## src/rtl/mc_controller.sv

```systemverilog
// mc_controller -- multi-cycle main control unit for the processor datapath.
//
// Walks each instruction through FETCH, DECODE and the execute/memory/
// writeback states that its opcode needs. All datapath strobes are
// Moore-decoded from the state register (plus Funct/Insto where a state's
// ALU operation depends on them). The block also keeps a retired-instruction
// counter and a sticky flag for unsupported opcodes or R-type functs.
//
// Ports:
//   clk, rst             rising-edge clock, asynchronous active-low reset
//   Insto[5:0]           opcode field Inst[31:26]
//   Funct[5:0]           funct field Inst[5:0]
//   zero                 ALU zero flag (qualification happens in the datapath)
//   PCWrite, PCWriteCond PC load strobes (unconditional / beq)
//   IorD                 memory address select (0=PC, 1=ALUOut)
//   MemRead, MemWrite    memory strobes
//   IRWrite              instruction register load
//   MemtoReg[1:0]        write data select (0=ALUOut, 1=MDR, 2=PC)
//   RegDst[1:0]          write register select (0=rt, 1=rd, 2=r31)
//   RegWrite             register file write
//   ALUSrcA              ALU A select (0=PC, 1=rs)
//   ALUSrcB[1:0]         ALU B select (0=rt, 1=4, 2=SE(imm), 3=SE(imm)<<2)
//   ALUop[2:0]           000 add, 001 sub, 010 and, 011 or, 100 slt
//   PCSrc[1:0]           next-PC select (0=ALU, 1=ALUOut, 2=jump, 3=rs)
//   illegal              sticky unsupported-instruction flag
//   instret[CNT_W-1:0]   retired-instruction count (wraps)
module mc_controller #(
    parameter int CNT_W = 32
) (
    input  logic             clk,
    input  logic             rst,
    input  logic [5:0]       Insto,
    input  logic [5:0]       Funct,
    input  logic             zero,
    output logic             PCWrite,
    output logic             PCWriteCond,
    output logic             IorD,
    output logic             MemRead,
    output logic             MemWrite,
    output logic             IRWrite,
    output logic [1:0]       MemtoReg,
    output logic [1:0]       RegDst,
    output logic             RegWrite,
    output logic             ALUSrcA,
    output logic [1:0]       ALUSrcB,
    output logic [2:0]       ALUop,
    output logic [1:0]       PCSrc,
    output logic             illegal,
    output logic [CNT_W-1:0] instret
);

    localparam logic [5:0] OP_R    = 6'b000000;
    localparam logic [5:0] OP_LW   = 6'b100011;
    localparam logic [5:0] OP_SW   = 6'b101011;
    localparam logic [5:0] OP_BEQ  = 6'b000100;
    localparam logic [5:0] OP_ADDI = 6'b001000;
    localparam logic [5:0] OP_SLTI = 6'b001010;
    localparam logic [5:0] OP_J    = 6'b000010;
    localparam logic [5:0] OP_JAL  = 6'b000011;

    localparam logic [5:0] FN_ADD  = 6'b100000;
    localparam logic [5:0] FN_SUB  = 6'b100010;
    localparam logic [5:0] FN_AND  = 6'b100100;
    localparam logic [5:0] FN_OR   = 6'b100101;
    localparam logic [5:0] FN_SLT  = 6'b101010;
    localparam logic [5:0] FN_JR   = 6'b001000;

    localparam logic [2:0] ALU_ADD = 3'b000;
    localparam logic [2:0] ALU_SUB = 3'b001;
    localparam logic [2:0] ALU_AND = 3'b010;
    localparam logic [2:0] ALU_OR  = 3'b011;
    localparam logic [2:0] ALU_SLT = 3'b100;

    typedef enum logic [3:0] {
        S_FETCH  = 4'd0,
        S_DECODE = 4'd1,
        S_MEMADR = 4'd2,
        S_MEM_RD = 4'd3,
        S_WB_MEM = 4'd4,
        S_MEM_WR = 4'd5,
        S_EXEC_R = 4'd6,
        S_WB_R   = 4'd7,
        S_EXEC_I = 4'd8,
        S_WB_I   = 4'd9,
        S_BRANCH = 4'd10,
        S_JUMP   = 4'd11,
        S_JAL    = 4'd12,
        S_JR     = 4'd13
    } state_t;

    // jr is steered to its own state from DECODE, so it is not an ALU funct.
    function automatic logic funct_ok(input logic [5:0] fn);
        case (fn)
            FN_ADD, FN_SUB, FN_AND, FN_OR, FN_SLT: funct_ok = 1'b1;
            default:                               funct_ok = 1'b0;
        endcase
    endfunction

    function automatic logic [2:0] funct_alu(input logic [5:0] fn);
        case (fn)
            FN_SUB:  funct_alu = ALU_SUB;
            FN_AND:  funct_alu = ALU_AND;
            FN_OR:   funct_alu = ALU_OR;
            FN_SLT:  funct_alu = ALU_SLT;
            default: funct_alu = ALU_ADD;
        endcase
    endfunction

    state_t           state_q, state_d;
    logic             illegal_q, illegal_d;
    logic [CNT_W-1:0] instret_q, instret_d;

    // zero is qualified by PCWriteCond in the datapath, not used here.
    logic unused_zero_s;
    assign unused_zero_s = zero;

    // Next-state, sticky-illegal and retire-count computation.
    always_comb begin
        state_d   = state_q;
        illegal_d = illegal_q;
        instret_d = instret_q;
        case (state_q)
            S_FETCH: state_d = S_DECODE;
            S_DECODE: begin
                case (Insto)
                    OP_R: begin
                        if (Funct == FN_JR) begin
                            state_d = S_JR;
                        end else begin
                            state_d = S_EXEC_R;
                        end
                    end
                    OP_LW, OP_SW:     state_d = S_MEMADR;
                    OP_BEQ:           state_d = S_BRANCH;
                    OP_ADDI, OP_SLTI: state_d = S_EXEC_I;
                    OP_J:             state_d = S_JUMP;
                    OP_JAL:           state_d = S_JAL;
                    default: begin
                        state_d   = S_FETCH;
                        illegal_d = 1'b1;
                    end
                endcase
            end
            S_MEMADR: begin
                if (Insto == OP_LW) begin
                    state_d = S_MEM_RD;
                end else begin
                    state_d = S_MEM_WR;
                end
            end
            S_MEM_RD: state_d = S_WB_MEM;
            S_EXEC_R: begin
                if (funct_ok(Funct)) begin
                    state_d = S_WB_R;
                end else begin
                    // Abandoned without retiring.
                    state_d   = S_FETCH;
                    illegal_d = 1'b1;
                end
            end
            S_EXEC_I: state_d = S_WB_I;
            S_WB_MEM, S_MEM_WR, S_WB_R, S_WB_I,
            S_BRANCH, S_JUMP, S_JAL, S_JR: begin
                state_d   = S_FETCH;
                instret_d = instret_q + {{(CNT_W-1){1'b0}}, 1'b1};
            end
            default: state_d = S_FETCH;
        endcase
    end

    // State, sticky flag and retire counter registers.
    always_ff @(posedge clk or negedge rst) begin
        if (!rst) begin
            state_q   <= S_FETCH;
            illegal_q <= 1'b0;
            instret_q <= {CNT_W{1'b0}};
        end else begin
            state_q   <= state_d;
            illegal_q <= illegal_d;
            instret_q <= instret_d;
        end
    end

    assign illegal = illegal_q;
    assign instret = instret_q;

    // Moore strobe decode; gated by rst so an abort drops every strobe at once.
    always_comb begin
        PCWrite     = 1'b0;
        PCWriteCond = 1'b0;
        IorD        = 1'b0;
        MemRead     = 1'b0;
        MemWrite    = 1'b0;
        IRWrite     = 1'b0;
        MemtoReg    = 2'd0;
        RegDst      = 2'd0;
        RegWrite    = 1'b0;
        ALUSrcA     = 1'b0;
        ALUSrcB     = 2'd0;
        ALUop       = ALU_ADD;
        PCSrc       = 2'd0;
        if (rst) begin
            case (state_q)
                S_FETCH: begin
                    MemRead = 1'b1;
                    IRWrite = 1'b1;
                    ALUSrcB = 2'd1;
                    PCWrite = 1'b1;
                end
                S_DECODE: ALUSrcB = 2'd3;
                S_MEMADR: begin
                    ALUSrcA = 1'b1;
                    ALUSrcB = 2'd2;
                end
                S_MEM_RD: begin
                    MemRead = 1'b1;
                    IorD    = 1'b1;
                end
                S_WB_MEM: begin
                    RegWrite = 1'b1;
                    MemtoReg = 2'd1;
                end
                S_MEM_WR: begin
                    MemWrite = 1'b1;
                    IorD     = 1'b1;
                end
                S_EXEC_R: begin
                    ALUSrcA = 1'b1;
                    ALUop   = funct_alu(Funct);
                end
                S_WB_R: begin
                    RegWrite = 1'b1;
                    RegDst   = 2'd1;
                end
                S_EXEC_I: begin
                    ALUSrcA = 1'b1;
                    ALUSrcB = 2'd2;
                    if (Insto == OP_SLTI) begin
                        ALUop = ALU_SLT;
                    end else begin
                        ALUop = ALU_ADD;
                    end
                end
                S_WB_I: RegWrite = 1'b1;
                S_BRANCH: begin
                    ALUSrcA     = 1'b1;
                    ALUop       = ALU_SUB;
                    PCWriteCond = 1'b1;
                    PCSrc       = 2'd1;
                end
                S_JUMP: begin
                    PCWrite = 1'b1;
                    PCSrc   = 2'd2;
                end
                S_JAL: begin
                    PCWrite  = 1'b1;
                    PCSrc    = 2'd2;
                    RegWrite = 1'b1;
                    RegDst   = 2'd2;
                    MemtoReg = 2'd2;
                end
                S_JR: begin
                    ALUSrcA = 1'b1;
                    PCWrite = 1'b1;
                    PCSrc   = 2'd3;
                end
                default: PCWrite = 1'b0;
            endcase
        end else begin
            PCWrite = 1'b0;
        end
    end

endmodule

```

## config.mk

```make
export PLATFORM = asap7
export DESIGN_NAME = mc_controller
export DESIGN_NICKNAME = d
export VERILOG_FILES = /design/src/rtl/mc_controller.sv
export SDC_FILE = /design/constraint.sdc
export NUM_CORES = 1
export LEC_CHECK = 0
export BUFFER_PORTS_ARGS = -buffer_cell BUFx2_ASAP7_75t_R
export CAP_MARGIN = 20
export CORE_MARGIN = 0.75
export CORE_UTILIZATION = 45
export CORNER = BC
export DETAILED_ROUTE_END_ITERATION = 8
export HOLD_SLACK_MARGIN = 3.0
export PLACE_DENSITY_LB_ADDON = 0.08
export SYNTH_ARGS = -nofsm -noshare
export SYNTH_HDL_FRONTEND = slang
export SYNTH_SLANG_ARGS = --single-unit
```

## constraint.sdc

```tcl
# times in ps, capacitances in fF
create_clock -name clk -period 258 [get_ports clk]
set_clock_uncertainty 10 [all_clocks]
set_input_delay 64.5 -clock clk [delete_from_list [all_inputs] [get_ports clk]]
set_output_delay 64.5 -clock clk [all_outputs]
set_load 10 [all_outputs]
```

==> results of run 1 <==
-- kinds of logic (layout without fill, tap and decap cells) --
group,count (synthesis),count (layout)
AO/OA/AOI/OAI,26,26
AND/OR/NAND/NOR,130,130
XOR/XNOR,34,34
other,1,37
buffers and inverters,61,153
flip-flops,37,37
-- registers in the layout, summed over array words and instances (netlist names) --
| register | count |
|---|---|
| instret | 32 |
| state_q | 4 |
| illegal | 1 |
-- power by group through the flow --
stage                     registers, mW  logic [mW]  clock network (mW)
after floorplan                   0.174       0.232                   0
after global placement            0.176       0.297                   0
after detailed placement          0.176       0.297                   0
after CTS                         0.171       0.330               0.124
after global routing              0.173       0.351               0.130
final                             0.171       0.339               0.122
-- synth_stat cells (2+ instances only) --
cell type    count
AO32x1           2
INVx1           50
OR4x1            8
NOR2x1          18
BUFx6f           2
XNOR2x2         29
AND3x1          24
OA211x2          2
AO21x1           9
NAND2x1          7
OA21x2           7
AND2x2          14
AOI22x1          2
DFFASRHQNx1     37
XOR2x2           3
BUFx2            8
AND5x1           5
OR3x1           20
OR2x2            4
XNOR2x1          2
OR5x1            5
AND4x1          18
-- what timing repair did --
| action | 4_1_cts | 5_1_grt |
|---|---|---|
| gates resized for setup | 58 | 4 |
| setup buffers | 4 | 3 |
| pin swaps | 9 | 4 |
| endpoints found under the setup margin | 18 | 19 |
-- area by class of cell --
class	instances	area [um^2]
fill	509	31.4
multi-input combinational	190	21.0
sequential	37	14.0
timing repair buffer	95	8.85
inverter	50	2.20
tap	66	1.92
tie	37	1.62
clock buffer	7	0.612
clock inverter	1	0.0729
-- stage by stage --
step	cells	area, um^2	setup WS [ps]
2_1_floorplan	325	39.7	2.56
3_3_place_gp	468	47.4	5.10
3_5_place_dp	468	47.4	3.76
4_1_cts	480	49.8	-20.1
5_1_grt	483	50.3	-27.6
6_report	483	50.3	-20.6
-- layer usage --
layer | wire [um] | part of all wire, %
M7 | 0 | 0
M6 | 0 | 0
M5 | 31 | 4.0
M4 | 62 | 8.1
M3 | 376 | 49
M2 | 295 | 39
-- path summary, 6_finish.rpt --
| kind | startpoint | to | depth (start not counted) |
|---|---|---|---|
| min in group asynchronous | rst | instret[6]$_DFFE_PN0P_ | 2 |
| worst max-delay path | state_q[0]$_DFF_PN0_ | ALUop[1] | 5 |
| max in group asynchronous | rst | instret[29]$_DFFE_PN0P_ | 2 |
| worst min register to register | instret[31]$_DFFE_PN0P_ | instret[31]$_DFFE_PN0P_ | 1 |
| worst max register to register | state_q[3]$_DFF_PN0_ | instret[27]$_DFFE_PN0P_ | 8 |
| worst min-delay path | instret[31]$_DFFE_PN0P_ | instret[31]$_DFFE_PN0P_ | 1 |
==> flow_summary.yaml, run 1 <==
run_status:
  status: "complete, but fails checks"
  violations: "setup timing"
logic_synthesis:
  yosys-top-cells-area: "DFFASRHQNx1 37%, XNOR2x2 12%, INVx1 5.8%, AND3x1 5.5%, AND4x1 4.8%"
  syn_area_um2: 38.0
  ys_seq_elements: 37
  synth_cells: 289
  postSynthAreaPerCell_um2: 0.132
  synth-xor-area-share_pct: 14.4
  ys.flop_type: "DFFASRHQNx1"
  synth_top_area_share_pct: 36.9
  synth-seq-area-share_pct: 36.9
  synth_comb_area_leader: "simple AND/OR/NAND/NOR gates"
  yosys.area_share.simple_pct: 32.9
  yosysTopAreaCell: "DFFASRHQNx1"
  synthArstFlopShare_pct: 100
  synthAdderAreaFrac_pct: 0
  synth-compound-area-share_pct: 7.29
  ys_types: 35
  yosysWarnings: 1
detailed_routing:
  vias: 3079
  first_pass_iters: 2
  dr.first_iter.drc_count: 59
  wl_per_cell_um: 1.59
  drt_wl_total_um: 766
  via_per_inst: 6.37
  antenna_left: 0
  drc_errors: 0
hold_path:
  hp-class: "register to register"
power:
  seqPwrFrac_pct: 27.1
  leakagePower_nw: 30.3
  p_per_area_mw_per_mm2: 12500
  internal-power_uw: 357
  peakVddDrop_uv: 5150
  power_switching_uw: 275
  power.total_uw: 632
  clock_power_share_pct: 19.2
  pwr-share-comb_pct: 53.7
  p_sw_share_pct: 43.5
timing:
  slew_viol_final: 0
  tns_ps: -194
  fin_crit_sh_pct: 108
  setup_viol: 17
  fmax_mhz: 3590
  worstMarginPinSlew_ps: 83.8
  slew_headroom_pct: 73.8
  finalHoldViolCount: 0
  holdWs_ps: 29.8
  worst_slack_ps: -20.6
  grt_setup_unrepaired: "true"
  min_period_ps: 279
clocking:
  cts_hold_buf: 0
  clock_path_buffers: 2
  clkTransAtPathRegs_ps: 25
  cts_root_buf: "BUFx2"
  cts_inserted_buffers: 5
  cts_num_sinks: 37
  h-tree-depth: 2
  clk_latency_ps: 38
  cts_tree: "done"
floorplanning:
  initial_utilization_pct: 46.5
  dieArea_um2: 114
  die_y_um: 10.7
  core_um2: 81.8
  rows: 33
  chipWidth_um: 10.7
  io_pins: 67
grt:
  grt_use_total_pct: 8.48
  grt-ovfl-total: 0
  grt_pass1_wl_um: 1280
  grt_max_degree: 38
  grt_util_m2_pct: 19.2
  grt-busiest-layer: "M2"
  grt_util_m3_pct: 16.8
  m4_usage_pct: 2.89
  grt_pass1_vias: 3015
setup_path:
  r2r_slack_ps: 12
  start_kind: "register"
  arrival_ps: 204
  crit_buf_inv: 1
  required_ps: 184
  max_stage_delay_ps: 56
  crit_family: "simple AND/OR/NAND/NOR gates"
  cp-end-kind: "output pin"
  worstPathCellList: "AND2x2 -> AND3x4 -> AND4x1 -> AND3x1 -> BUFx6f"
  cp_max_fo: 5
  crit_type: "register to output pin"
  slowest_stage: "DFFASRHQNx1"
finish:
  area_delta_synth_final_pct: 32.5
  drive_above_1_share_pct: 41.7
  final_cell_mix: "53 x BUFx2, 49 x INVx1, 37 x DFFASRHQNx1, 37 x TIEHIx1"
  nets: 431
  antenna_cells: 0
  utilization_pct: 61.6
  final_common_cell: "BUFx2"
place:
  hpwl_um: 578
  place.port_buffers: 65
  gp_congestion: 0.538
run:
  cap_violations: 0
Power figures use the tool's default switching activity.
==> run 2, diff against run 1 <==
--- a/config.mk
+++ b/config.mk
@@ -13,6 +13,7 @@
 export DETAILED_ROUTE_END_ITERATION = 8
 export HOLD_SLACK_MARGIN = 3.0
 export PLACE_DENSITY_LB_ADDON = 0.08
+export SETUP_SLACK_MARGIN = 10.0
 export SYNTH_ARGS = -nofsm -noshare
 export SYNTH_HDL_FRONTEND = slang
 export SYNTH_SLANG_ARGS = --single-unit
==> run 2 against run 1 <==
- the run still ends with setup timing unresolved
- critical path depth stayed put
- power is 4.6% higher
- die area stayed put
- maximum frequency is 0.37% lower
- sequential power hardly changed
- sequential share of layout area is 0.68 points lower
- setup slack worse by 1.0 ps
- cell area is 2.5% higher
- hold slack worse by 0.24 ps
- utilization is 1.5 points higher
- critical path type unchanged
- wire length is 2.0% higher
- sequential cell count stayed put
==> flow_summary.yaml, run 2 (synthesis gave the netlist of run 1 again) <==
finish:
  antenna_cells: 0
  area_delta_synth_final_pct: 35.8
  final_cell_mix: "52 x BUFx2, 48 x INVx1, 37 x DFFASRHQNx1, 37 x TIEHIx1, 33 x BUFx3"
  nets: 436
  drive_above_1_share_pct: 43.5
  fillers: 489
  utilization_pct: 63.1
  largest_reg_flops: 32
  final_common_cell: "BUFx2"
grt:
  grt_max_degree: 27
  grt_pass1_vias: 2886
  grt_use_total_pct: 8.46
  grt-ovfl-total: 0
  grt_pass1_wl_um: 1260
hold_path:
  hp-class: "register to register"
clocking:
  cts_num_sinks: 37
  clk_latency_ps: 38
  h-tree-depth: 2
  clkTransAtPathRegs_ps: 23
  cts_hold_buf: 0
  cts_tree: "done"
  cts_inserted_buffers: 5
  cts_root_buf: "BUFx2"
  clock_path_buffers: 2
floorplanning:
  io_pins: 67
  core_um2: 81.8
  chipWidth_um: 10.7
  die_y_um: 10.7
  initial_utilization_pct: 46.5
  dieArea_um2: 114
  rows: 33
detailed_routing:
  first_pass_iters: 4
  wl_per_cell_um: 1.60
  drt_wl_total_um: 781
  dr.first_iter.drc_count: 63
  via_per_inst: 6.37
  drc_errors: 0
  vias: 3102
  antenna_left: 0
place:
  place.port_buffers: 65
  place_ws_ps: 1.41
  gp_congestion: 0.552
  hpwl_um: 596
timing:
  worstMarginPinSlew_ps: 58.4
  min_period_ps: 280
  grt_setup_unrepaired: "true"
  slew_headroom_pct: 81.7
  slew_viol_final: 0
  holdWs_ps: 29.6
  fin_crit_sh_pct: 108
  setup_viol: 16
  worst_slack_ps: -21.7
  finalHoldViolCount: 0
  fmax_mhz: 3580
power:
  leakagePower_nw: 31.6
  peakVddDrop_uv: 4480
  power.total_uw: 661
  p_per_area_mw_per_mm2: 12800
setup_path:
  start_kind: "register"
  crit_type: "register to output pin"
  cp-end-kind: "output pin"
  arrival_ps: 205
  cp_max_fo: 6
  worstPathCellList: "AND2x2 -> AND3x4 -> AND4x1 -> AND3x2 -> BUFx6f"
  slowest_stage: "DFFASRHQNx1"
  required_ps: 184
  max_stage_delay_ps: 60
run_status:
  status: "complete, but fails checks"
  violations: "setup timing"
run:
  cap_violations: 0
-- run 2: what timing repair did --
action,in CTS,in global routing
pin swaps,14,14
setup buffers,12,1
hold endpoints to repair,0,0
resized for setup,65,6
setup endpoints to repair,18,23
-- run 2: layer usage --
metal  up-vias  wire, um  global-route usage [%]
M1        1202         -                       -
M2        1678       301                    19.7
M3         181       394                    17.2
M4          41        62                    2.31
M5           0        23                    1.95
M6           0         0                       0
M7           -         0                       0
-- run 2: final cells by class --
class	instances	area [um^2]	area share, %
Clock buffer	7	0.612	1.19
Tap cell	66	1.92	3.73
Sequential cell	37	14.0	27.2
Multi-Input combinational cell	190	21.7	42.0
Inverter	50	2.22	4.30
Tie cell	37	1.62	3.14
Timing Repair Buffer	100	9.54	18.5
-- run 2: critical path: cells and delay by family, from the launching register on --
kind / cells / cell delay [ps]
buf+inv: 1 / 16
flops: 1 / 60
simple gates: 4 / 89
-- run 2: worst paths after layout --
path	start	end	slack, ps	depth (start not counted)
setup / recovery	state_q[0]$_DFF_PN0_	ALUop[1]	-22	5
hold / removal	instret[31]$_DFFE_PN0P_	instret[31]$_DFFE_PN0P_	30	1
setup reg to reg	state_q[0]$_DFF_PN0_	instret[28]$_DFFE_PN0P_	19	7
hold reg to reg	instret[31]$_DFFE_PN0P_	instret[31]$_DFFE_PN0P_	30	1
max in group asynchronous	rst	instret[1]$_DFFE_PN0P_	175	2
min in group asynchronous	rst	instret[9]$_DFFE_PN0P_	32	2
-- run 2: report_power, final --
group | switching [mW] | leakage [nW] | internal (mW) | total (mW)
clock network | 0.0669 | 0.413 | 0.0485 | 0.115
logic | 0.195 | 27.4 | 0.178 | 0.373
registers | 0.0200 | 3.78 | 0.153 | 0.173
-- run 2: stage by stage --
stage	cell area, um^2	instances	setup TNS [ps]
2_1_floorplan	39.8	325	0
3_3_place_gp	47.5	467	0
3_5_place_dp	47.5	467	0
4_1_cts	51.2	486	-140
5_1_grt	51.6	487	-268
6_report	51.6	487	-154
==> run 3, diff against run 2 <==
--- a/config.mk
+++ b/config.mk
@@ -7,12 +7,15 @@
 export LEC_CHECK = 0
 export BUFFER_PORTS_ARGS = -buffer_cell BUFx2_ASAP7_75t_R
 export CAP_MARGIN = 20
+export CELL_PAD_IN_SITES_DETAIL_PLACEMENT = 0
+export CELL_PAD_IN_SITES_GLOBAL_PLACEMENT = 2
 export CORE_MARGIN = 0.75
-export CORE_UTILIZATION = 45
+export CORE_UTILIZATION = 35
 export CORNER = BC
 export DETAILED_ROUTE_END_ITERATION = 8
 export HOLD_SLACK_MARGIN = 3.0
 export PLACE_DENSITY_LB_ADDON = 0.08
+export RECOVER_POWER = 50
 export SETUP_SLACK_MARGIN = 10.0
 export SYNTH_ARGS = -nofsm -noshare
 export SYNTH_HDL_FRONTEND = slang
==> run 3 against run 2 <==
- die area rose by 24%
- register-to-register slack improved by 6 ps
- first-iteration DRC count rose by 9.5%
- utilization fell by 15 points
- the flow still finishes with violations (setup timing)
- wire length rose by 4.2%
==> flow_summary.yaml, run 3 (synthesis gave the netlist of run 1 again) <==
run_status:
  status: "complete, but fails checks"
  violations: "setup timing"
setup_path:
  crit_family: "simple AND/OR/NAND/NOR gates"
  cp-end-kind: "output pin"
  r2r_slack_ps: 24
  start_kind: "register"
  cp_max_fo: 4
  crit_type: "register to output pin"
  r2r_end: "instret[27]$_DFFE_PN0P_"
  arrival_ps: 204
  crit_buf_inv: 2
  worst_r2r_path_depth: 7
  max_stage_delay_ps: 48
  worstPathCellList: "BUFx3 -> AND2x4 -> AND5x2 -> AO32x1 -> AND3x2 -> BUFx6f"
  required_ps: 184
  worstReg2RegStart: "state_q[3]$_DFF_PN0_"
  slowest_stage: "DFFASRHQNx1"
clocking:
  cts_inserted_buffers: 5
  cts_root_buf: "BUFx2"
  cts_tree: "done"
  clk_latency_ps: 38
  clkTransAtPathRegs_ps: 24
  clock_path_buffers: 2
  cts_num_sinks: 37
  h-tree-depth: 2
timing:
  grt_setup_unrepaired: "true"
  fmax_mhz: 3600
  worst_slack_ps: -20.0
  slew_headroom_pct: 82.4
  fin_crit_sh_pct: 108
  worstMarginPinSlew_ps: 56.2
  tns_ps: -185
  setup_viol: 17
  min_period_ps: 278
  finalHoldViolCount: 0
  holdWs_ps: 12.4
  slew_viol_final: 0
detailed_routing:
  dr.first_iter.drc_count: 69
  drt_wl_total_um: 814
  first_pass_iters: 2
  vias: 2980
  drc_errors: 0
  antenna_left: 0
  via_per_inst: 6.00
  wl_per_cell_um: 1.64
run:
  cap_violations: 0
power:
  power.total_uw: 650
  p_per_area_mw_per_mm2: 12600
  leakagePower_nw: 31.1
  peakVddDrop_uv: 7380
finish:
  final_common_cell: "BUFx2"
  antenna_cells: 0
  area_delta_synth_final_pct: 35.6
  largest_reg_flops: 32
  drive_above_1_share_pct: 43.2
  nets: 436
  final_cell_mix: "53 x BUFx2, 49 x INVx1, 37 x DFFASRHQNx1, 37 x TIEHIx1, 33 x BUFx3"
grt:
  grt_pass1_wl_um: 1300
  grt_use_total_pct: 7.13
  grt-ovfl-total: 0
  grt_max_degree: 19
  grt_pass1_vias: 2817
floorplanning:
  die_y_um: 11.9
  chipWidth_um: 11.9
  initial_utilization_pct: 35.7
  dieArea_um2: 142
  core_um2: 106
  rows: 38
  io_pins: 67
place:
  hpwl_um: 629
  place.port_buffers: 65
  gp_congestion: 0.532
hold_path:
  hp-class: "input pin to async pin"
run 3: final cells by class:
| type | count | area (um^2) |
|---|---|---|
| Sequential cell | 37 | 14.0 |
| Inverter | 50 | 2.20 |
| Tap cell | 76 | 2.22 |
| Tie cell | 37 | 1.62 |
| Fill cell | 620 | 54.8 |
| Timing Repair Buffer | 100 | 9.32 |
| Clock buffer | 7 | 0.612 |
| Multi-Input combinational cell | 190 | 21.6 |
run 3: how the worst max path moves through the flow:
stage | from | depth (start not counted) | endpoint
4_1_cts | state_q[0]$_DFF_PN0_ | 6 | ALUop[2]
5_1_grt | state_q[0]$_DFF_PN0_ | 6 | ALUop[2]
3_5_place_dp | Insto[4] | 6 | ALUop[2]
6_report | state_q[0]$_DFF_PN0_ | 6 | ALUop[2]
3_3_place_gp | Insto[4] | 6 | ALUop[2]
2_1_floorplan | state_q[2]$_DFF_PN0_ | 4 | PCWrite
run 3: report_power, final:
part / switching (mW) / leakage, nW / internal (mW)
logic: 0.194 / 26.9 / 0.169
registers: 0.0160 / 3.78 / 0.153
clock network: 0.0695 / 0.413 / 0.0485
run 3: per-layer routing:
metal	global-route usage, %	part of all wire, %	routed length (um)	up-vias
M5	1.32	2.6	21	0
M2	17.4	46	373	1638
M6	0	0	0	0
M1	-	-	-	1202
M4	2.49	5.9	48	36
M7	0	0	0	-
M3	13.7	46	371	104
run 3: repair_timing:
action / in CTS / in global routing
pin swaps: 7 / 8
setup endpoints to repair: 18 / 19
setup buffers: 5 / 6
resized for setup: 61 / 6
hold buffers: 0 / 0
run 3: through the flow:
| step | util (%) | cells | cell area, um^2 | worst slack [ps] |
|---|---|---|---|---|
| after detailed placement | 45.1 | 480 | 48.0 | -1.14 |
| after CTS | 47.9 | 492 | 50.9 | -20.6 |
| after floorplan | - | 325 | 39.8 | 7.37 |
| final | 48.5 | 497 | 51.6 | -20.0 |
| after global placement | 45.1 | 480 | 48.0 | -1.56 |
| after global routing | 48.5 | 497 | 51.6 | -27.1 |
